This design was run with modified .lib files in place of the original ASAP7 PDK's. Gate delays, capacitances and power were changed (see the excerpt below), so these are not the results of the original ASAP7. The PDK's .lef, .gds and wire RC files are unchanged.

`config.mk`:
```
export PLATFORM = asap7
export DESIGN_NAME = traffic_timer_ctrl
export DESIGN_NICKNAME = d
export VERILOG_FILES = /design/src/rtl/traffic_pkg.sv /design/src/rtl/tr_debounce.sv /design/src/rtl/traffic_timer_ctrl.sv
export SDC_FILE = /design/constraint.sdc
export NUM_CORES = 1
export LEC_CHECK = 0
export BC_NLDM_LIB_FILES = /design/modified/asap7sc7p5t_AO_RVT_FF_nldm_211120.lib /design/modified/asap7sc7p5t_INVBUF_RVT_FF_nldm_220122.lib /design/modified/asap7sc7p5t_OA_RVT_FF_nldm_211120.lib /design/modified/asap7sc7p5t_SIMPLE_RVT_FF_nldm_211120.lib /design/modified/asap7sc7p5t_SEQ_RVT_FF_nldm_220123.lib
export BUFFER_PORTS_ARGS = -buffer_cell BUFx4_ASAP7_75t_R
export CAP_MARGIN = 20
export CORE_MARGIN = 1.2
export CORE_UTILIZATION = 25
export CORNER = BC
export DETAILED_ROUTE_END_ITERATION = 12
export GPL_TIMING_DRIVEN = 0
export PLACE_DENSITY_LB_ADDON = 0.2
export SYNTH_ARGS = -nofsm -noshare
export SYNTH_HDL_FRONTEND = slang
export SYNTH_SLANG_ARGS = --single-unit
```
`constraint.sdc`:
```
# times in ps, capacitances in fF
create_clock -name clk -period 300 [get_ports clk]
set_input_delay 30 -clock clk [delete_from_list [all_inputs] [get_ports clk]]
set_output_delay 30 -clock clk [all_outputs]
set_load 5 [all_outputs]
```
`src/rtl/traffic_pkg.sv`:
```
// Shared types and defaults for the traffic-light timer and the light FSM.
package traffic_pkg;

    typedef enum logic {
        CFG_SHORT = 1'b0,
        CFG_LONG  = 1'b1
    } cfg_sel_e;

    localparam int TS_DEF = 5;
    localparam int TL_DEF = 25;

    typedef enum logic [1:0] {
        HG = 2'd0,
        HY = 2'd1,
        FG = 2'd2,
        FY = 2'd3
    } light_e;

endpackage

```
`src/rtl/tr_debounce.sv`:
```
// Two-flop synchronizer plus run-length debounce of the farm-road sensor.
module tr_debounce #(
    parameter int DEB_LEN = 4
) (
    input  logic clk,
    input  logic clr_n,
    input  logic tr_raw,
    output logic tr
);

    localparam int DW = $clog2(DEB_LEN + 1);
    localparam logic [DW-1:0] DCNT_LAST = DW'(DEB_LEN - 1);

    logic          sync_a;
    logic          sync_b;
    logic [DW-1:0] dcnt;

    // tr flips on the DEB_LEN-th consecutive disagreeing sample
    always_ff @(posedge clk or negedge clr_n) begin
        if (!clr_n) begin
            sync_a <= 1'b0;
            sync_b <= 1'b0;
            dcnt   <= '0;
            tr     <= 1'b0;
        end else begin
            sync_a <= tr_raw;
            sync_b <= sync_a;
            if (sync_b == tr) begin
                dcnt <= '0;
            end else if (dcnt == DCNT_LAST) begin
                dcnt <= '0;
                tr   <= ~tr;
            end else begin
                dcnt <= dcnt + 1'b1;
            end
        end
    end

endmodule

```
`src/rtl/traffic_timer_ctrl.sv`:
```
// Elapsed-seconds timer, programmable short/long limits and sensor debounce
// serving the highway/farm traffic-light FSM.
module traffic_timer_ctrl
    import traffic_pkg::*;
#(
    parameter int CNT_W     = 8,
    parameter int PRESC_W   = 16,
    parameter int PRESC_DIV = 50000,
    parameter int TS_DEF    = traffic_pkg::TS_DEF,
    parameter int TL_DEF    = traffic_pkg::TL_DEF,
    parameter int DEB_LEN   = 4
) (
    input  logic             clk,
    input  logic             clr_n,
    input  logic             st,
    input  logic             tr_raw,
    input  logic             cfg_we,
    input  logic             cfg_sel,
    input  logic [CNT_W-1:0] cfg_data,
    output logic             tr,
    output logic             ts,
    output logic             tl,
    output logic             busy,
    output logic             sec_tick
);

    localparam logic [PRESC_W-1:0] PRESC_LAST = PRESC_W'(PRESC_DIV - 1);
    localparam logic [CNT_W-1:0]   CNT_MAX    = '1;
    localparam logic [CNT_W-1:0]   TS_RST     = CNT_W'(TS_DEF);
    localparam logic [CNT_W-1:0]   TL_RST     = CNT_W'(TL_DEF);

    logic [PRESC_W-1:0] pcnt;
    logic [PRESC_W-1:0] pcnt_eff;
    logic [CNT_W-1:0]   ecnt;
    logic [CNT_W-1:0]   ts_sh, tl_sh, ts_act, tl_act;
    logic [CNT_W-1:0]   cfg_val;
    logic               wr_short, wr_long;
    logic               run;
    cfg_sel_e           sel;

    // The st cycle itself counts as prescaler phase 0, so each interval
    // begins with a full second measured from the start pulse.
    assign pcnt_eff = st ? '0 : pcnt;
    assign sec_tick = (pcnt_eff == PRESC_LAST);

    always_ff @(posedge clk or negedge clr_n) begin
        if (!clr_n) begin
            pcnt <= '0;
            ecnt <= '0;
        end else begin
            pcnt <= sec_tick ? '0 : pcnt_eff + 1'b1;
            if (st)
                ecnt <= '0;
            else if (sec_tick && ecnt != CNT_MAX)
                ecnt <= ecnt + 1'b1;
        end
    end

    assign sel      = cfg_sel_e'(cfg_sel);
    assign cfg_val  = (cfg_data == '0) ? CNT_W'(1) : cfg_data;
    assign wr_short = cfg_we && (sel == CFG_SHORT);
    assign wr_long  = cfg_we && (sel == CFG_LONG);

    // A write coinciding with st is forwarded straight into the active limit
    always_ff @(posedge clk or negedge clr_n) begin
        if (!clr_n) begin
            ts_sh  <= TS_RST;
            tl_sh  <= TL_RST;
            ts_act <= TS_RST;
            tl_act <= TL_RST;
        end else begin
            if (wr_short) ts_sh <= cfg_val;
            if (wr_long)  tl_sh <= cfg_val;
            if (st) begin
                ts_act <= wr_short ? cfg_val : ts_sh;
                tl_act <= wr_long  ? cfg_val : tl_sh;
            end
        end
    end

    always_ff @(posedge clk or negedge clr_n) begin
        if (!clr_n)
            run <= 1'b0;
        else if (st)
            run <= 1'b1;
        else if (tl)
            run <= 1'b0;
    end

    assign ts   = ~st & (ecnt >= ts_act);
    assign tl   = ~st & (ecnt >= tl_act);
    assign busy = st | (run & ~tl);

    tr_debounce #(
        .DEB_LEN (DEB_LEN)
    ) u_deb (
        .clk    (clk),
        .clr_n  (clr_n),
        .tr_raw (tr_raw),
        .tr     (tr)
    );

endmodule

```
`asap7_excerpts/config.mk`:
```
# Some lines of asap7/config.mk
# A value set with ?= is a default, which the design's own settings replace.
export DONT_USE_CELLS          = *x1p*_ASAP7* *xp*_ASAP7*
export DONT_USE_CELLS          += SDF* ICG*
export IO_PLACER_H             ?= M4
export IO_PLACER_V             ?= M5
export MIN_ROUTING_LAYER       ?= M2
export MIN_CLK_ROUTING_LAYER   ?= M4
export MAX_ROUTING_LAYER       ?= M7
```
`asap7_excerpts/tech.lef`:
```
# Some lines of asap7/lef/asap7_tech_1x_201209.lef
LAYER M1
  TYPE ROUTING ;
  DIRECTION VERTICAL ;
  PITCH 0.036 ;
  WIDTH 0.018 ;
END M1
LAYER M2
  TYPE ROUTING ;
  DIRECTION HORIZONTAL ;
  WIDTH 0.018 ;
  PITCH 0.045 0.036 ;
END M2
LAYER M3
  TYPE ROUTING ;
  DIRECTION VERTICAL ;
  PITCH 0.036 ;
  WIDTH 0.018 ;
END M3
LAYER M4
  TYPE ROUTING ;
  DIRECTION HORIZONTAL ;
  PITCH 0.048 ;
  WIDTH 0.024 ;
END M4
LAYER M5
  TYPE ROUTING ;
  DIRECTION VERTICAL ;
  PITCH 0.048 ;
  WIDTH 0.024 ;
END M5
LAYER M6
  TYPE ROUTING ;
  DIRECTION HORIZONTAL ;
  PITCH 0.064 ;
  WIDTH 0.032 ;
END M6
LAYER M7
  TYPE ROUTING ;
  DIRECTION VERTICAL ;
  PITCH 0.064 ;
  WIDTH 0.032 ;
  TYPE ROUTING ;
  DIRECTION VERTICAL ;
END M7
# Some lines of asap7/lef/asap7sc7p5t_28_R_1x_220121a.lef
SITE asap7sc7p5t
  CLASS CORE ;
  SIZE 0.054 BY 0.270 ;
END asap7sc7p5t
```
`asap7_excerpts/setRC.tcl`:
```
# Some lines of asap7/setRC.tcl
# Resistance in kohm and capacitance in fF, per um of wire. Final timing uses extracted values instead.
set_layer_rc -layer M2 -resistance 4.62311E-02 -capacitance 1.84542E-01
set_layer_rc -layer M3 -resistance 3.63251E-02 -capacitance 1.53955E-01
set_layer_rc -layer M4 -resistance 2.03083E-02 -capacitance 1.89434E-01
set_layer_rc -layer M5 -resistance 1.93005E-02 -capacitance 1.71593E-01
set_layer_rc -layer M6 -resistance 1.18619E-02 -capacitance 1.76146E-01
set_layer_rc -layer M7 -resistance 1.25311E-02 -capacitance 1.47030E-01
set_wire_rc -signal -resistance 3.23151E-02 -capacitance 1.73323E-01
set_wire_rc -clock -resistance 5.13971E-02 -capacitance 1.44549E-01
```
`asap7_excerpts/modified/cells.lib`:
```
/* modified .lib (not the original values) */
/* An excerpt, not the whole library; the values are the modified ones that the flow read. It holds,
   for a selection of cell families, the type with the most instances after synthesis of run 1. It
   also covers part of the worst setup path after layout of run 1. Some of that path's arcs have
   their delay table, with only the index points near the path's slews and loads. Of an arc's
   conditions, only those that set its delay on the path are kept. The other tables are samples, cut
   to their first index points. Units and nominal conditions, the same in each file, are given once.
   Other cells, attributes and tables are omitted. */
/* /design/modified/asap7sc7p5t_AO_RVT_FF_nldm_211120.lib (modified) */
library (asap7sc7p5t_AO_RVT_FF_nldm_211120) {
  delay_model : table_lookup;
  capacitive_load_unit (1,ff);
  leakage_power_unit : "1pW";
  time_unit : "1ps";
  voltage_unit : "1V";
  nom_voltage : 0.77;
  lu_table_template (delay_template_7x7_x1) {
    variable_1 : input_net_transition;
    variable_2 : total_output_net_capacitance;
  }
  cell (AO21x1_ASAP7_75t_R) {
    area : 0.08748;
    leakage_power () {
      value : 31.9859;
    }
    pin (Y) {
      direction : output;
      function : "(A1 * A2) + (B)";
    }
    pin (A1) {
      direction : input;
      capacitance : 0.589008;
    }
    pin (A2) {
      direction : input;
      capacitance : 0.602464;
    }
    pin (B) {
      direction : input;
      capacitance : 0.60274;
    }
  }
  cell (AO221x1_ASAP7_75t_R) {
    area : 0.1458;
    pin (Y) {
      direction : output;
      function : "(A1 * A2) + (B1 * B2) + (C)";
      timing () {
        related_pin : "C";
        timing_sense : positive_unate;
        timing_type : combinational;
        when : "(A1 * !A2 * B1 * !B2)";
        cell_fall (delay_template_7x7_x1) {
          index_1 ("10, 20");
          index_2 ("0.72, 1.44");
          values ( \
            "26.0817, 29.1202", \
            "28.752, 31.7819" \
          );
        }
      }
    }
    pin (A1) {
      direction : input;
      capacitance : 0.498178;
    }
    pin (A2) {
      direction : input;
      capacitance : 0.465701;
    }
    pin (B1) {
      direction : input;
      capacitance : 0.541913;
    }
    pin (B2) {
      direction : input;
      capacitance : 0.510707;
    }
    pin (C) {
      direction : input;
      capacitance : 0.507691;
    }
  }
}
/* /design/modified/asap7sc7p5t_INVBUF_RVT_FF_nldm_220122.lib (modified) */
library (asap7sc7p5t_INVBUF_RVT_FF_nldm_211120) {
  lu_table_template (delay_template_7x7_x1) {
    variable_1 : input_net_transition;
    variable_2 : total_output_net_capacitance;
  }
  cell (BUFx2_ASAP7_75t_R) {
    area : 0.0729;
    leakage_power () {
      value : 34.7914;
    }
    pin (Y) {
      direction : output;
      function : "A";
    }
    pin (A) {
      direction : input;
      capacitance : 0.55396;
    }
  }
  cell (BUFx6f_ASAP7_75t_R) {
    area : 0.1458;
    pin (Y) {
      direction : output;
      function : "A";
      timing () {
        related_pin : "A";
        timing_sense : positive_unate;
        timing_type : combinational;
        cell_rise (delay_template_7x7_x1) {
          index_1 ("10, 20, 40, 80");
          index_2 ("2.88, 5.76");
          values ( \
            "17.092, 19.3567", \
            "20.4891, 22.7801", \
            "25.1432, 27.4984", \
            "31.179, 33.6739" \
          );
        }
      }
    }
    pin (A) {
      direction : input;
      capacitance : 1.27983;
    }
  }
  cell (INVx1_ASAP7_75t_R) {
    area : 0.04374;
    leakage_power () {
      value : 17.9389;
    }
    pin (Y) {
      direction : output;
      function : "!A";
    }
    pin (A) {
      direction : input;
      capacitance : 0.977714;
    }
  }
  cell (INVx4_ASAP7_75t_R) {
    area : 0.08748;
    pin (Y) {
      direction : output;
      function : "!A";
      timing () {
        related_pin : "A";
        timing_sense : negative_unate;
        timing_type : combinational;
        cell_fall (delay_template_7x7_x1) {
          index_1 ("10, 20");
          index_2 ("2.88, 5.76");
          values ( \
            "6.41075, 8.8486", \
            "8.05701, 11.2371" \
          );
        }
      }
    }
    pin (A) {
      direction : input;
      capacitance : 3.70842;
    }
  }
}
/* /design/modified/asap7sc7p5t_OA_RVT_FF_nldm_211120.lib (modified) */
library (asap7sc7p5t_OA_RVT_FF_nldm_211120) {
  lu_table_template (delay_template_7x7_x1) {
    variable_1 : input_net_transition;
    variable_2 : total_output_net_capacitance;
  }
  cell (OA21x2_ASAP7_75t_R) {
    area : 0.10206;
    leakage_power () {
      value : 84.059;
    }
    pin (Y) {
      direction : output;
      function : "(A1 * B) + (A2 * B)";
      timing () {
        related_pin : "A1";
        timing_sense : positive_unate;
        timing_type : combinational;
        cell_rise (delay_template_7x7_x1) {
          index_1 ("5, 10, 20");
          index_2 ("1.44, 2.88");
          values ( \
            "10.8883, 12.65", \
            "11.9057, 13.6678", \
            "13.8563, 15.6003" \
          );
        }
      }
    }
    pin (A1) {
      direction : input;
      capacitance : 0.742028;
    }
    pin (A2) {
      direction : input;
      capacitance : 0.778188;
    }
    pin (B) {
      direction : input;
      capacitance : 0.763585;
    }
  }
}
/* /design/modified/asap7sc7p5t_SIMPLE_RVT_FF_nldm_211120.lib (modified) */
library (asap7sc7p5t_SIMPLE_RVT_FF_nldm_250407) {
  lu_table_template (delay_template_7x7) {
    variable_1 : input_net_transition;
    variable_2 : total_output_net_capacitance;
  }
  power_lut_template (power_template_7x7) {
    variable_1 : input_transition_time;
    variable_2 : total_output_net_capacitance;
  }
  cell (AND2x2_ASAP7_75t_R) {
    area : 0.08748;
    cell_leakage_power : 49.3503;
    leakage_power () {
      value : 49.3503;
    }
    pin (Y) {
      direction : output;
      function : "(A * B)";
      timing () {
        related_pin : "A";
        timing_sense : positive_unate;
        timing_type : combinational;
        cell_rise (delay_template_7x7) {
          index_1 ("5, 10, 20");
          index_2 ("1.44, 2.88, 5.76");
          values ( \
            "13.1938, 15.453, 19.3501", \
            "14.0745, 16.3315, 20.2235", \
            "15.6461, 17.9151, 21.8186" \
          );
        }
      }
    }
    pin (A) {
      direction : input;
      capacitance : 0.588148;
    }
    pin (B) {
      direction : input;
      capacitance : 0.600091;
    }
  }
  cell (MAJx2_ASAP7_75t_R) {
    area : 0.13122;
    cell_leakage_power : 93.9919;
    leakage_power () {
      value : 93.9919;
    }
    pin (Y) {
      direction : output;
      function : "(A * B) + (A * C) + (B * C)";
      timing () {
        related_pin : "A";
        timing_sense : positive_unate;
        timing_type : combinational;
        cell_rise (delay_template_7x7) {
          index_1 ("5, 10");
          index_2 ("1.44, 2.88");
          values ( \
            "13.7316, 15.856", \
            "14.925, 17.0462" \
          );
        }
      }
    }
    pin (A) {
      direction : input;
      capacitance : 0.805309;
    }
    pin (B) {
      direction : input;
      capacitance : 1.52585;
    }
    pin (C) {
      direction : input;
      capacitance : 1.31401;
    }
  }
  cell (NAND2x1_ASAP7_75t_R) {
    area : 0.08748;
    cell_leakage_power : 42.3532;
    leakage_power () {
      value : 42.3532;
    }
    pin (Y) {
      direction : output;
      function : "(!A) + (!B)";
      timing () {
        related_pin : "A";
        timing_sense : negative_unate;
        timing_type : combinational;
        cell_rise (delay_template_7x7) {
          index_1 ("5, 10");
          index_2 ("0.72, 1.44");
          values ( \
            "10.0814, 12.6844", \
            "12.2122, 14.8307" \
          );
        }
      }
    }
    pin (A) {
      direction : input;
      capacitance : 1.08977;
    }
    pin (B) {
      direction : input;
      capacitance : 1.09136;
    }
  }
  cell (NOR2x1_ASAP7_75t_R) {
    area : 0.08748;
    cell_leakage_power : 18.3492;
    leakage_power () {
      value : 18.3492;
    }
    pin (Y) {
      direction : output;
      function : "(!A * !B)";
      timing () {
        related_pin : "A";
        timing_sense : negative_unate;
        timing_type : combinational;
        cell_rise (delay_template_7x7) {
          index_1 ("5, 10, 20");
          index_2 ("0.72, 1.44");
          values ( \
            "8.64918, 11.0573", \
            "10.2028, 12.6877", \
            "12.2043, 15.167" \
          );
        }
      }
      internal_power () {
        related_pin : "B";
        rise_power (power_template_7x7) {
          index_1 ("5, 10");
          index_2 ("0.72, 1.44, 2.88");
          values ( \
            "0.681849, 0.697607, 0.71028", \
            "0.66433, 0.677397, 0.694618" \
          );
        }
      }
    }
    pin (A) {
      direction : input;
      capacitance : 1.59058;
    }
    pin (B) {
      direction : input;
      capacitance : 1.61212;
    }
  }
  cell (OR3x1_ASAP7_75t_R) {
    area : 0.08748;
    cell_leakage_power : 34.9472;
    leakage_power () {
      value : 34.9472;
    }
    pin (Y) {
      direction : output;
      function : "(A) + (B) + (C)";
      timing () {
        related_pin : "A";
        timing_sense : positive_unate;
        timing_type : combinational;
        cell_rise (delay_template_7x7) {
          index_1 ("5, 10, 20");
          index_2 ("0.72, 1.44");
          values ( \
            "8.78727, 10.6182", \
            "10.0251, 11.8584", \
            "11.716, 13.5756" \
          );
        }
      }
    }
    pin (A) {
      direction : input;
      capacitance : 0.784434;
    }
    pin (B) {
      direction : input;
      capacitance : 0.735824;
    }
    pin (C) {
      direction : input;
      capacitance : 0.775522;
    }
  }
  cell (TIEHIx1_ASAP7_75t_R) {
    area : 0.04374;
    cell_leakage_power : 0.544853;
    leakage_power () {
      value : 0.544853;
    }
    pin (H) {
      direction : output;
      function : "1";
    }
  }
  cell (XNOR2x2_ASAP7_75t_R) {
    area : 0.16038;
    cell_leakage_power : 71.0079;
    leakage_power () {
      value : 71.0079;
    }
    pin (Y) {
      direction : output;
      function : "(A * B) + (!A * !B)";
      timing () {
        related_pin : "A";
        timing_sense : non_unate;
        timing_type : combinational;
        cell_rise (delay_template_7x7) {
          index_1 ("5, 10");
          index_2 ("1.44, 2.88");
          values ( \
            "15.3441, 17.022", \
            "16.1991, 17.881" \
          );
        }
      }
      internal_power () {
        related_pin : "B";
        rise_power (power_template_7x7) {
          index_1 ("5, 10, 20");
          index_2 ("1.44, 2.88");
          values ( \
            "1.67845, 1.70494", \
            "1.66242, 1.68732", \
            "1.6527, 1.6781" \
          );
        }
      }
    }
    pin (A) {
      direction : input;
      capacitance : 1.24458;
    }
    pin (B) {
      direction : input;
      capacitance : 1.16649;
    }
  }
}
/* /design/modified/asap7sc7p5t_SEQ_RVT_FF_nldm_220123.lib (modified) */
library (asap7sc7p5t_SEQ_RVT_FF_nldm_220123) {
  lu_table_template (delay_template_7x7) {
    variable_1 : input_net_transition;
    variable_2 : total_output_net_capacitance;
  }
  power_lut_template (passive_power_template_7x1) {
    variable_1 : input_transition_time;
  }
  cell (DFFASRHQNx1_ASAP7_75t_R) {
    area : 0.37908;
    leakage_power () {
      value : 74.3617;
    }
    pin (QN) {
      direction : output;
      function : "IQN";
      timing () {
        related_pin : "CLK";
        timing_sense : non_unate;
        timing_type : rising_edge;
        cell_rise (delay_template_7x7) {
          index_1 ("20, 40");
          index_2 ("0.72, 1.44");
          values ( \
            "53.9285, 58.5691", \
            "59.0906, 63.713" \
          );
        }
      }
    }
    pin (CLK) {
      direction : input;
      capacitance : 0.689318;
      internal_power () {
        when : "(!D * !RESETN * !SETN * !QN)";
        rise_power (passive_power_template_7x1) {
          index_1 ("5, 10");
          values ( \
            "0.331155, 0.326363" \
          );
        }
      }
    }
    pin (D) {
      direction : input;
      capacitance : 0.854098;
    }
    pin (RESETN) {
      direction : input;
      capacitance : 1.09999;
    }
    pin (SETN) {
      direction : input;
      capacitance : 1.59531;
    }
    ff (IQN,IQNN) {
      clear : "!SETN";
      clocked_on : "CLK";
      next_state : "!D";
      preset : "!RESETN";
    }
  }
}
```
The following results are with the modified .lib, not the original.
## Word level (Yosys, flattened, before mapping)

Cells that the tools add are included.

| cells by class | value |
|---|---|
| $add $sub $neg | 3 |
| multiply operators | 0 |
| divide/modulo/power cells | 0 |
| magnitude comparators | 2 |
| eq/ne operators | 4 |
| shift operators | 0 |
| multiplexer cells | 11 |
| bitwise operators | 9 |
| reduce and logical (&&, ||, !) cells | 7 |

Operators with widths:

| cell | number |
|---|---|
| $mux 8 | 5 |
| $mux 16 | 2 |
| $add 16x1->16 const B | 1 |
| $eq 16x16->1 const B | 1 |
| $ge 8x8->1 | 2 |
| $add 8x1->8 const B | 1 |
| $logic_not 8->1 | 1 |
| $ne 8x8->1 const B | 1 |
| $mux 3 | 2 |
| $not 1->1 | 5 |
| $reduce_bool 2->1 | 2 |
| $add 3x1->3 const B | 1 |
| $and 1x1->1 | 3 |
| $eq 3x2->1 const B | 1 |
| $logic_and 1x1->1 | 3 |
| $mux 1 | 2 |
| $reduce_and 2->1 | 1 |
| $eq 1x1->1 | 1 |
| $or 1x1->1 | 1 |

| word-level totals | value |
|---|---|
| flip-flop bits (word level) | 63 |
| latch bits | 0 |
| bits in writable memories | 0 |
| bits in read-only memories | 0 |
| bits of input ports | 14 |
| word-level logic and storage cells | 47 |
| memories | 0 |

## Depth between registers and ports, before layout

Gate-level depths: netlist of run 1.

| depth | value |
|---|---|
| depth in word-level cells | 5 |
| gate-level depth with buffers | 7 |
| mapped depth without buffers | 5 |

## Cells and area by module

A second synthesis of run 1 with hierarchy kept.

| second synthesis, totals | value |
|---|---|
| cells, all modules | 300 |
| area total of the unflattened synthesis | 46.481 um^2 |

By module, submodules not included:

| module | times used | cells each | area each (um^2) |
|---|---|---|---|
| traffic_timer_ctrl | 1 | 281 | 42.982 |
| tr_debounce | 1 | 19 | 3.499 |

## Worst setup path after synthesis of run 1

No wires, ideal clock.

| timing path | value |
|---|---|
| path kind | register to output |
| start point | register ecnt[5] |
| end point | output ts |
| data arrival time | 205.5 ps |
| required time | 270.0 ps |
| slack | 64.5 ps |
| cell stages (with the launch flop) | 7 |
| buffers on the path | 1 |
| cells stage by stage | DFFASRHQNx1 > BUFx2 > INVx1 > AO22x1 > AO221x1 > AO21x1 > AO22x1 |

| between the ends | value |
|---|---|
| cells in the longest elaborated chain, start to end | 2 |

Ends and longest elaborated chain:

| what | line | text |
|---|---|---|
| from (decl) | traffic_timer_ctrl.sv:34 | `logic [CNT_W-1:0] ecnt;` |
| from (signal assigned) | traffic_timer_ctrl.sv:55 | `ecnt <= ecnt + 1'b1;` |
| $ge 8x8->1 | traffic_timer_ctrl.sv:90 | `assign ts = ~st & (ecnt >= ts_act);` |
| $and 1x1->1 | traffic_timer_ctrl.sv:90 |  |
| to (decl) | traffic_timer_ctrl.sv:21 | `output logic ts,` |

No other way between the ends.

## Worst setup path in the final report of run 1

| timing path | value |
|---|---|
| start point | register ecnt[4] |
| end point | output ts |

Same word-level chain as after synthesis.

## Cells and area after synthesis of run 1, for the excerpt's cell types

Instances and area:

| cell | number | area (um^2) |
|---|---|---|
| DFFASRHQNx1 | 63 | 23.882 |
| NOR2x1 | 28 | 2.449 |
| INVx1 | 22 | 0.962 |
| AO21x1 | 21 | 1.837 |
| OA21x2 | 20 | 2.041 |
| NAND2x1 | 20 | 1.750 |
| OR3x1 | 20 | 1.750 |
| XNOR2x2 | 13 | 2.085 |
| AND2x2 | 12 | 1.050 |
| BUFx2 | 10 | 0.729 |
| BUFx6f | 2 | 0.292 |
| AO221x1 | 1 | 0.146 |
| MAJx2 | 1 | 0.131 |
| TIEHIx1 | 1 | 0.044 |
| types not in the excerpt (17) | 80 | 8.894 |
| all cells | 314 | 48.041 |

## Worst setup path after layout of run 1, arc by arc

Loads are pin plus wire capacitance. Wire resistance can move a delay away from a plain table lookup.

| start of the path | value |
|---|---|
| path kind | register to output |
| clock arrival at the launching flip-flop | 65.8 ps |

Arcs:

| cell | timing arc | edge in and out | input wire delay (ps) | input transition (ps) | load capacitance (fF) | arc delay (ps) | arrival at the output (ps) |
|---|---|---|---|---|---|---|---|
| DFFASRHQNx1 | CLK -> QN | rise -> rise | 0.0 | 26.3 | 1.33 | 59.4 | 125.3 |
| BUFx6f | A -> Y | rise -> rise | 0.1 | 22.9 | 4.69 | 22.4 | 147.8 |
| INVx4 | A -> Y | rise -> fall | 0.5 | 11.7 | 2.74 | 6.5 | 154.8 |
| AO22x2 | B1 -> Y | fall -> fall | 0.2 | 7.5 | 1.41 | 23.0 | 178.0 |
| AO221x1 | C -> Y | fall -> fall | 0.1 | 10.4 | 0.69 | 26.1 | 204.2 |
| AO21x1 | B -> Y | fall -> fall | 0.1 | 10.5 | 0.70 | 19.0 | 223.3 |
| AO22x2 | A2 -> Y | fall -> fall | 0.0 | 8.2 | 1.96 | 23.8 | 247.1 |
| BUFx6f | A -> Y | fall -> fall | 0.4 | 12.2 | 5.21 | 20.3 | 267.8 |

| at the end point | value |
|---|---|
| data arrival time | 268.5 ps |
| required time | 270.0 ps |
| slack | 1.5 ps |

The following results are with the modified .lib, not the original.
==> results of run 1 <==
[power breakdown]
part           internal [mW]  total, mW  leakage [nW]  switching, mW
sequential             0.271      0.299          2.78         0.0286
clock                  0.165      0.320         0.548          0.154
combinational         0.0975      0.173          11.3         0.0750
total                  0.533      0.791          14.7          0.258
[layer usage]
layer,up-vias,GRT usage,wire (µm)
M6,0,0,0
M3,79,0.0868,462
M5,0,0.0211,37
M1,1256,-,-
M4,34,0.0117,34
M2,1862,0.112,430
M7,-,0,0
[cell families after synthesis]
group,Yosys count
flops,63
fa+ha+maj,1
other cells,1
simple gates,119
xor+xnor,17
buf+inv,40
compound gates,73
[sequential cells by signal, indices dropped and copies added, names as in the netlist, 3 cells and up]
register,count
tl_sh,8
u_deb.dcnt,3
ts_sh,8
pcnt,16
ts_act,8
ecnt,8
tl_act,8
[cell usage in the layout, fill, tap and decap left out, types with 5 or more instances in the layout]
cell type	n
AO21x1	21
AND3x1	9
OAI21x1	5
BUFx4	23
OA21x2	20
OR4x1	7
AND2x2	12
NAND2x1	20
BUFx6f	6
NOR2x1	28
OA211x2	9
INVx1	18
DFFASRHQNx1	63
BUFx2	29
AND4x1	5
OR3x1	19
TIEHIx1	63
AOI21x1	9
BUFx3	19
OR2x2	11
XNOR2x2	13
[final timing paths]
check                                  startpoint                      to  slack (ps)  cells past startpoint
max                           ecnt[4]$_DFFE_PN0P_                      ts           2                      7
min                                         clr_n      tl_sh[1]$_DFF_PN0_           3                      1
max reg2reg                     pcnt[8]$_DFF_PN0_     ecnt[7]$_DFFE_PN0P_          52                      7
min reg2reg                u_deb.sync_a$_DFF_PN0_  u_deb.sync_b$_DFF_PN0_          44                      1
max in group asynchronous                   clr_n   tl_act[0]$_DFFE_PN1P_         207                      1
min in group clk                      cfg_data[0]      ts_sh[0]$_DFF_PN1_           5                      4
[layout make-up]
cell class | count | area [µm²] | area share
plain buffers | 18 | 1.68 | 0.0278
clock buffers | 11 | 1.27 | 0.0210
clock inverters | 5 | 0.379 | 0.00628
inverters | 22 | 1.08 | 0.0179
multi-input cells | 210 | 21.7 | 0.359
flip-flops and latches | 63 | 23.9 | 0.396
well taps | 100 | 2.92 | 0.0483
tie cells | 63 | 2.76 | 0.0457
repair buffers | 53 | 4.75 | 0.0787
[worst max-delay path, stage by stage, from the launching register on]
cell         delay [ps]
DFFASRHQNx1          59
BUFx6f               22
INVx4                 7
AO22x2               23
AO221x1              26
AO21x1               19
AO22x2               24
BUFx6f               20
[through the flow]
| stage | TNS (ps) | hold WS, ps | setup slack, ps |
|---|---|---|---|
| floorplan | 0 | -3.79 | 64.5 |
| global placement | 0 | 39.3 | 30.3 |
| detailed placement | 0 | 39.3 | 31.0 |
| CTS | -2.59 | 2.26 | -2.59 |
| global route | -16.9 | 0.378 | -10.5 |
| finish | 0 | 3.33 | 1.55 |
[repair_timing]
item,in CTS,in global routing
hold endpoints to repair,33,0
setup endpoints to repair,4,4
pin swaps,1,0
hold buffers,20,0
setup buffers,13,3
resized for setup,15,4
==> results.py, run 1 <==
metrics = {
    "status": {
        "outcome": "complete, no violations",
    },
    "clock_tree": {
        "clk_pin_slew_ps": 26,
        "cts_tree": "done",
        "root_buffer": "BUFx4",
        "numCtsBuffers": 9,
        "clock_path_buffers": 2,
        "cts.sinks": 63,
        "htreeDepth": 3,
        "worstSkewPairLatency_ps": 66,
    },
    "job": {
        "maxCapViolations": 0,
    },
    "timing": {
        "setup_viol": 0,
        "slew_viol_final": 0,
        "relSlewSlack": 0.320,
        "worst_pin_slew_ps": 217,
        "rsz0062_at_grt": "yes",
        "finalCriticalPeriod_ps": 298,
        "period_share": 0.995,
        "final_hold_viol_count": 0,
        "fmax_mhz": 3350,
        "skew_ps": 4.99,
    },
    "synth": {
        "synthSimpleGateAreaFrac": 0.226,
        "synth_area_um2": 48.0,
        "yosysMostFrequentCell": "DFFASRHQNx1",
        "synthTopCellsByCount": "DFFASRHQNx1, NOR2x1, INVx1",
        "synth_comb_area_leader": "simple AND/OR/NAND/NOR gates",
        "ys_seq_area_frac": 0.497,
        "synth_ff_type": "DFFASRHQNx1",
        "synth_compound_area_frac": 0.164,
        "synthAdderAreaFrac": 0.00273,
        "synthCells": 314,
        "synthTopCellsByArea": "DFFASRHQNx1, NOR2x1, XNOR2x2",
        "ys_types": 31,
        "ys_seq_elements": 63,
        "yosysWarningCount": 1,
        "synth_xor_area_frac": 0.0568,
        "syn-mean-instance-area_um2": 0.153,
        "async_flop_share": 1.00,
        "synth_largest_area_cell": "DFFASRHQNx1",
        "synth_top_area_share": 0.497,
    },
    "detailed_routing": {
        "drc": 0,
        "routed_wl_um": 963,
        "wire_per_inst_um": 1.77,
        "antenna_left": 0,
        "drt-initial-drc-count": 49,
        "num_vias": 3231,
        "viasPerCell": 5.93,
        "first_pass_iters": 5,
    },
    "final_layout": {
        "final_cell_area_um2": 60.4,
        "areaGrowthSynthToFinish_pct": 25.6,
        "num-fill-cells": 906,
        "nNetsFinal": 454,
        "diodes": 0,
        "fin_cells": 545,
        "drive_gt1_frac": 0.375,
        "utilization": 0.325,
    },
    "setup_path": {
        "startpoint_type": "flip-flop",
        "path_class": "reg -> out",
        "cp_max_fo": 3,
        "critPathCaptureType": "output pin",
        "crit_required_ps": 270,
        "crit_arrival_ps": 268,
    },
    "grt": {
        "grt_usage": 0.0471,
        "grt_pass1_wl_mm": 1.56,
        "grt_overflow_total": 0,
        "grt_max_degree": 64,
        "first_global_vias": 3089,
    },
    "floorplanning": {
        "fp.dieH_um": 16.3,
        "start_util": 0.258,
        "die_x_um": 16.3,
        "core.rowCount": 50,
        "num_io_pins": 19,
        "die_area_um2": 264,
        "core_area_um2": 186,
    },
    "placed_design": {
        "io_buffers": 17,
        "dp_cells": 493,
        "hpwlAfterDp_um": 654,
        "placed_area_um2": 55.4,
        "finalWeightedCongestion": 0.545,
    },
    "hold_path": {
        "hold_class": "in -> async",
    },
    "pwr": {
        "powerDensity_nw_per_um2": 13100,
        "p_total_mw": 0.791,
        "vdd_ir_drop_max_mv": 3.33,
        "p_leak_nw": 14.7,
    },
}
Note: power is estimated with default switching activity, not from simulation.
==> run 2, diff against run 1 <==
==> constraint.sdc (replaced) <==
# times in ps, capacitances in fF
create_clock -name clk -period 354 [get_ports clk]
set_input_delay 35.4 -clock clk [delete_from_list [all_inputs] [get_ports clk]]
set_output_delay 35.4 -clock clk [all_outputs]
set_load 5 [all_outputs]
The following results are with the modified .lib, not the original.
==> run 2 against run 1 <==
  * Total power is 16% lower
  * Via count is 2.5% lower
  * Clock power is 15% lower
  * Sequential cell count stayed put
  * Count of clock-buffer cells in the layout stayed put
  * Cell count is 2.9% lower
  * Utilization is 0.98 points lower
  * Non-clock buffer count is 16 lower
  * Global-route usage is 0.076 points lower
  * Largest cell class unchanged
  * Largest power group unchanged
==> results.py, run 2 (synthesis gave the netlist of run 1 again) <==
metrics = {
    "setup_path": {
        "startpoint_type": "flip-flop",
        "cpPeakStageDelay_ps": 54,
        "critPathCaptureType": "output pin",
        "cp_top_family": "compound AO/OA/AOI/OAI gates",
        "cpMostUsedCell": "AO22x1",
        "crit_chain": "BUFx2, INVx2, AO22x1, AO221x1, AO21x1, AO22x1, BUFx4",
        "crit_required_ps": 319,
        "crit_buf_inv": 3,
        "path_class": "reg -> out",
        "crit_slowest_cell": "DFFASRHQNx1",
        "cp_max_fo": 7,
        "crit_arrival_ps": 302,
    },
    "detailed_routing": {
        "wl_m4_um": 29,
        "viasPerCell": 5.95,
        "wl_m2_um": 428,
        "wire_per_inst_um": 1.79,
        "highest_layer": "M5",
        "wl_m3_um": 455,
        "antenna_left": 0,
        "first_pass_iters": 4,
        "num_vias": 3150,
        "drt-initial-drc-count": 56,
        "drc": 0,
        "routed_wl_um": 948,
    },
    "timing": {
        "tns_ps": 0,
        "final_hold_viol_count": 0,
        "skew_ps": 4.63,
        "slew_viol_final": 0,
        "period_share": 0.953,
        "finalCriticalPeriod_ps": 337,
        "worst_pin_slew_ps": 219,
        "worst_hold_slack_ps": 5.77,
        "setup_viol": 0,
        "relSlewSlack": 0.317,
        "fmax_mhz": 2960,
        "rsz0062_at_grt": "no",
        "fin_ws_ps": 16.6,
    },
    "pwr": {
        "powerDensity_nw_per_um2": 11400,
        "vdd_ir_drop_max_mv": 2.82,
        "p_leak_nw": 13.4,
        "p_total_mw": 0.668,
    },
    "final_layout": {
        "utilization": 0.315,
        "areaGrowthSynthToFinish_pct": 21.9,
        "nNetsFinal": 438,
        "largest_register": "pcnt",
        "largest_reg_flops": 16,
        "mostFrequentLayoutCells": "DFFASRHQNx1, TIEHIx1, BUFx2",
        "final_cell_area_um2": 58.5,
        "num-fill-cells": 913,
        "diodes": 0,
        "drive_gt1_frac": 0.340,
        "multi_input_area_um2": 21.6,
        "fin_cells": 529,
        "final-seq-area_um2": 23.9,
    },
    "clock_tree": {
        "cts.sinks": 63,
        "clk_pin_slew_ps": 26,
        "cts_tree": "done",
        "root_buffer": "BUFx4",
        "htreeDepth": 3,
        "worstSkewPairLatency_ps": 66,
        "numCtsBuffers": 9,
        "clock_path_buffers": 2,
    },
    "floorplanning": {
        "core_area_um2": 186,
        "num_io_pins": 19,
        "fp.dieH_um": 16.3,
        "die_area_um2": 264,
        "start_util": 0.258,
        "die_x_um": 16.3,
        "core.rowCount": 50,
    },
    "placed_design": {
        "placed_area_um2": 55.4,
        "io_buffers": 17,
        "dp_cells": 493,
        "hpwlAfterDp_um": 654,
        "finalWeightedCongestion": 0.545,
        "dp_slack_ps": 79.6,
    },
    "grt": {
        "grt_pass1_wl_mm": 1.54,
        "first_global_vias": 3020,
        "grt_usage": 0.0464,
        "grt_max_degree": 64,
        "grt_overflow_total": 0,
    },
    "hold_path": {
        "hold_class": "in -> async",
    },
    "job": {
        "maxCapViolations": 0,
    },
    "status": {
        "outcome": "complete, no violations",
    },
}
-- run 2: worst register-to-register path, stage delays in order, from the launching register on --
cell	delay [ps]
DFFASRHQNx1	75
OR3x1	40
OR3x1	31
OR4x1	43
OR3x1	26
AOI21x1	11
-- run 2: power breakdown --
group | internal (mW) | switching [mW]
clock network | 0.140 | 0.131
logic | 0.0803 | 0.0621
registers | 0.230 | 0.0250
-- run 2: worst paths after layout --
| check | from | end | slack, ps | cells after the start |
|---|---|---|---|---|
| worst max-delay path | ecnt[5]$_DFFE_PN0P_ | ts | 17 | 7 |
| worst min-delay path | clr_n | ts_sh[1]$_DFF_PN0_ | 6 | 1 |
| worst max register to register | pcnt[0]$_DFF_PN0_ | ecnt[7]$_DFFE_PN0P_ | 110 | 5 |
| worst min register to register | u_deb.sync_a$_DFF_PN0_ | u_deb.sync_b$_DFF_PN0_ | 44 | 1 |
| max in group asynchronous | clr_n | tl_act[4]$_DFFE_PN1P_ | 252 | 1 |
| min in group clk | cfg_data[0] | ts_sh[0]$_DFF_PN1_ | 10 | 4 |
-- run 2: area by class of cell --
type	instances	area share
buffer	18	0.0264
clock buffer	11	0.0217
clock inverter	5	0.00648
inverter	22	0.0169
multi-input combinational	210	0.369
sequential	63	0.408
tap	100	0.0498
tie	63	0.0471
timing repair buffer	37	0.0545
-- run 2: timing repair --
action / CTS / global route
gates resized for setup: 0 / 2
setup endpoints to repair: 0 / 1
hold endpoints to repair: 32 / 1
hold buffers: 19 / 1
setup buffers: 0 / 0
-- run 2: layer usage --
| metal | track usage | up-vias |
|---|---|---|
| M7 | 0 | - |
| M3 | 0.0850 | 71 |
| M2 | 0.110 | 1822 |
| M1 | - | 1224 |
| M5 | 0.0214 | 0 |
| M6 | 0 | 0 |
| M4 | 0.0116 | 33 |
==> run 3, diff against run 2 <==
--- a/config.mk
+++ b/config.mk
@@ -14,6 +14,7 @@
 export DETAILED_ROUTE_END_ITERATION = 12
 export GPL_TIMING_DRIVEN = 0
 export PLACE_DENSITY_LB_ADDON = 0.2
+export RECOVER_POWER = 100
 export SYNTH_ARGS = -nofsm -noshare
 export SYNTH_HDL_FRONTEND = slang
 export SYNTH_SLANG_ARGS = --single-unit
The following results are with the modified .lib, not the original.
==> run 3 against run 2 <==
  * The run now ends with slew limit unresolved
  * Clock power hardly changed
  * Via count hardly changed
  * First-iteration DRC count stayed put
  * Setup slack worse by 0.12 ps
  * Die area stayed put
  * Fmax hardly changed
  * Cell count stayed put
  * Clock skew hardly changed
  * Worst hold slack better by 4.5 ps
  * Utilization is 0.078 points lower
  * Total power hardly changed
  * Highest routed layer unchanged
==> results.py, run 3 (synthesis gave the netlist of run 1 again) <==
metrics = {
    "setup_path": {
        "crit_required_ps": 319,
        "crit_arrival_ps": 302,
        "path_class": "reg -> out",
        "cp_max_fo": 7,
        "cpMostUsedCell": "AO22x1",
        "cpPeakStageDelay_ps": 54,
        "critPathCaptureType": "output pin",
        "crit_chain": "BUFx2, INVx2, AO22x1, AO221x1, AO21x1, AO22x1, BUFx4",
        "ff2ff_setup_slack_ps": 110,
        "crit_slowest_cell": "DFFASRHQNx1",
        "startpoint_type": "flip-flop",
    },
    "final_layout": {
        "areaGrowthSynthToFinish_pct": 21.5,
        "diodes": 0,
        "fin_cells": 529,
        "mostFrequentLayoutCells": "DFFASRHQNx1, TIEHIx1, BUFx2",
        "largest_register": "pcnt",
        "drive_gt1_frac": 0.340,
        "largest_reg_flops": 16,
        "nNetsFinal": 438,
        "utilization": 0.314,
    },
    "clock_tree": {
        "cts_tree": "done",
        "clk_pin_slew_ps": 26,
        "worstSkewPairLatency_ps": 66,
        "cts.sinks": 63,
        "numCtsBuffers": 9,
        "clock_path_buffers": 2,
        "root_buffer": "BUFx4",
        "htreeDepth": 3,
    },
    "floorplanning": {
        "die_x_um": 16.3,
        "core_area_um2": 186,
        "num_io_pins": 19,
        "core.rowCount": 50,
        "start_util": 0.258,
        "fp.dieH_um": 16.3,
        "die_area_um2": 264,
    },
    "detailed_routing": {
        "drt-initial-drc-count": 56,
        "wl_m3_um": 455,
        "wl_m4_um": 31,
        "num_vias": 3147,
        "antenna_left": 0,
        "drc": 0,
        "routed_wl_um": 946,
        "viasPerCell": 5.95,
        "wire_per_inst_um": 1.79,
        "first_pass_iters": 4,
        "wl_m2_um": 424,
    },
    "timing": {
        "relSlewSlack": -0.211,
        "period_share": 0.954,
        "worst_pin_slew_ps": 388,
        "fmax_mhz": 2960,
        "worst_hold_slack_ps": 10.3,
        "skew_ps": 4.64,
        "final_hold_viol_count": 0,
        "tns_ps": 0,
        "setup_viol": 0,
        "rsz0062_at_grt": "no",
        "finalCriticalPeriod_ps": 338,
        "slew_viol_final": 64,
    },
    "placed_design": {
        "dp_cells": 493,
        "hpwlAfterDp_um": 654,
        "finalWeightedCongestion": 0.545,
        "io_buffers": 17,
    },
    "grt": {
        "grt_overflow_total": 0,
        "grt_usage": 0.0464,
        "grt_max_degree": 64,
        "grt_pass1_wl_mm": 1.54,
        "first_global_vias": 3020,
    },
    "job": {
        "maxCapViolations": 0,
    },
    "pwr": {
        "p_total_mw": 0.667,
        "vdd_ir_drop_max_mv": 2.82,
        "powerDensity_nw_per_um2": 11400,
        "p_leak_nw": 13.3,
    },
    "status": {
        "violations": "slew limit",
        "outcome": "finished, violations left",
    },
    "hold_path": {
        "hold_class": "in -> reg",
    },
}
[run 3: cell count changes in the layout (fill, tap and decap cells not counted)]
cell and delta:
BUFx3 -3, BUFx6f -1, BUFx2 +5, BUFx4 -1
[run 3: layout make-up]
| type | count | area [µm²] |
|---|---|---|
| timing repair buffer | 37 | 3.16 |
| tap | 100 | 2.92 |
| buffer | 18 | 1.43 |
| clock inverter | 5 | 0.379 |
| multi-input combinational | 210 | 21.6 |
| sequential | 63 | 23.9 |
| tie | 63 | 2.76 |
| fill | 914 | 128 |
| clock buffer | 11 | 1.27 |
| inverter | 22 | 0.991 |
[run 3: worst paths after layout]
check | end | depth (start not counted) | from
max in group asynchronous | tl_act[4]$_DFFE_PN1P_ | 1 | clr_n
worst max register to register | pcnt[12]$_DFF_PN0_ | 5 | pcnt[0]$_DFF_PN0_
worst min register to register | u_deb.sync_b$_DFF_PN0_ | 1 | u_deb.sync_a$_DFF_PN0_
worst min-delay path | ts_sh[0]$_DFF_PN1_ | 4 | cfg_data[0]
min in group asynchronous | ts_sh[1]$_DFF_PN0_ | 1 | clr_n
worst max-delay path | ts | 7 | ecnt[5]$_DFFE_PN0P_
[run 3: critical path: cells and delay by family, from the launching register on]
family	cells	cell delay, ps
buffers and inverters	3	82
AO/OA/AOI/OAI	4	99
flip-flops	1	54
[run 3: layer usage]
metal / vias to the layer above / track usage / part of all wire
M7: - / 0 / 0
M2: 1818 / 0.110 / 0.45
M6: 0 / 0 / 0
M3: 72 / 0.0850 / 0.48
M1: 1224 / - / -
M4: 33 / 0.0116 / 0.033
M5: 0 / 0.0214 / 0.037
[run 3: where the power goes]
part / switching [mW] / internal, mW
Clock: 0.131 / 0.140
Combinational: 0.0620 / 0.0792
Sequential: 0.0250 / 0.230
Total: 0.218 / 0.449
[run 3: per-stage QoR]
step,worst slack (ps),cell area (µm²)
finish,16.4,58.4
global route,1.48,58.4
CTS,3.07,58.4
detailed placement,79.6,55.4
global placement,78.9,55.4
floorplan,113,50.8
[run 3: what timing repair did]
| item | CTS | global route |
|---|---|---|
| setup buffers | 0 | 0 |
| endpoints found under the hold margin | 32 | 1 |
| endpoints found under the setup margin | 0 | 1 |
| hold buffers | 19 | 1 |
| resized for setup | 0 | 2 |
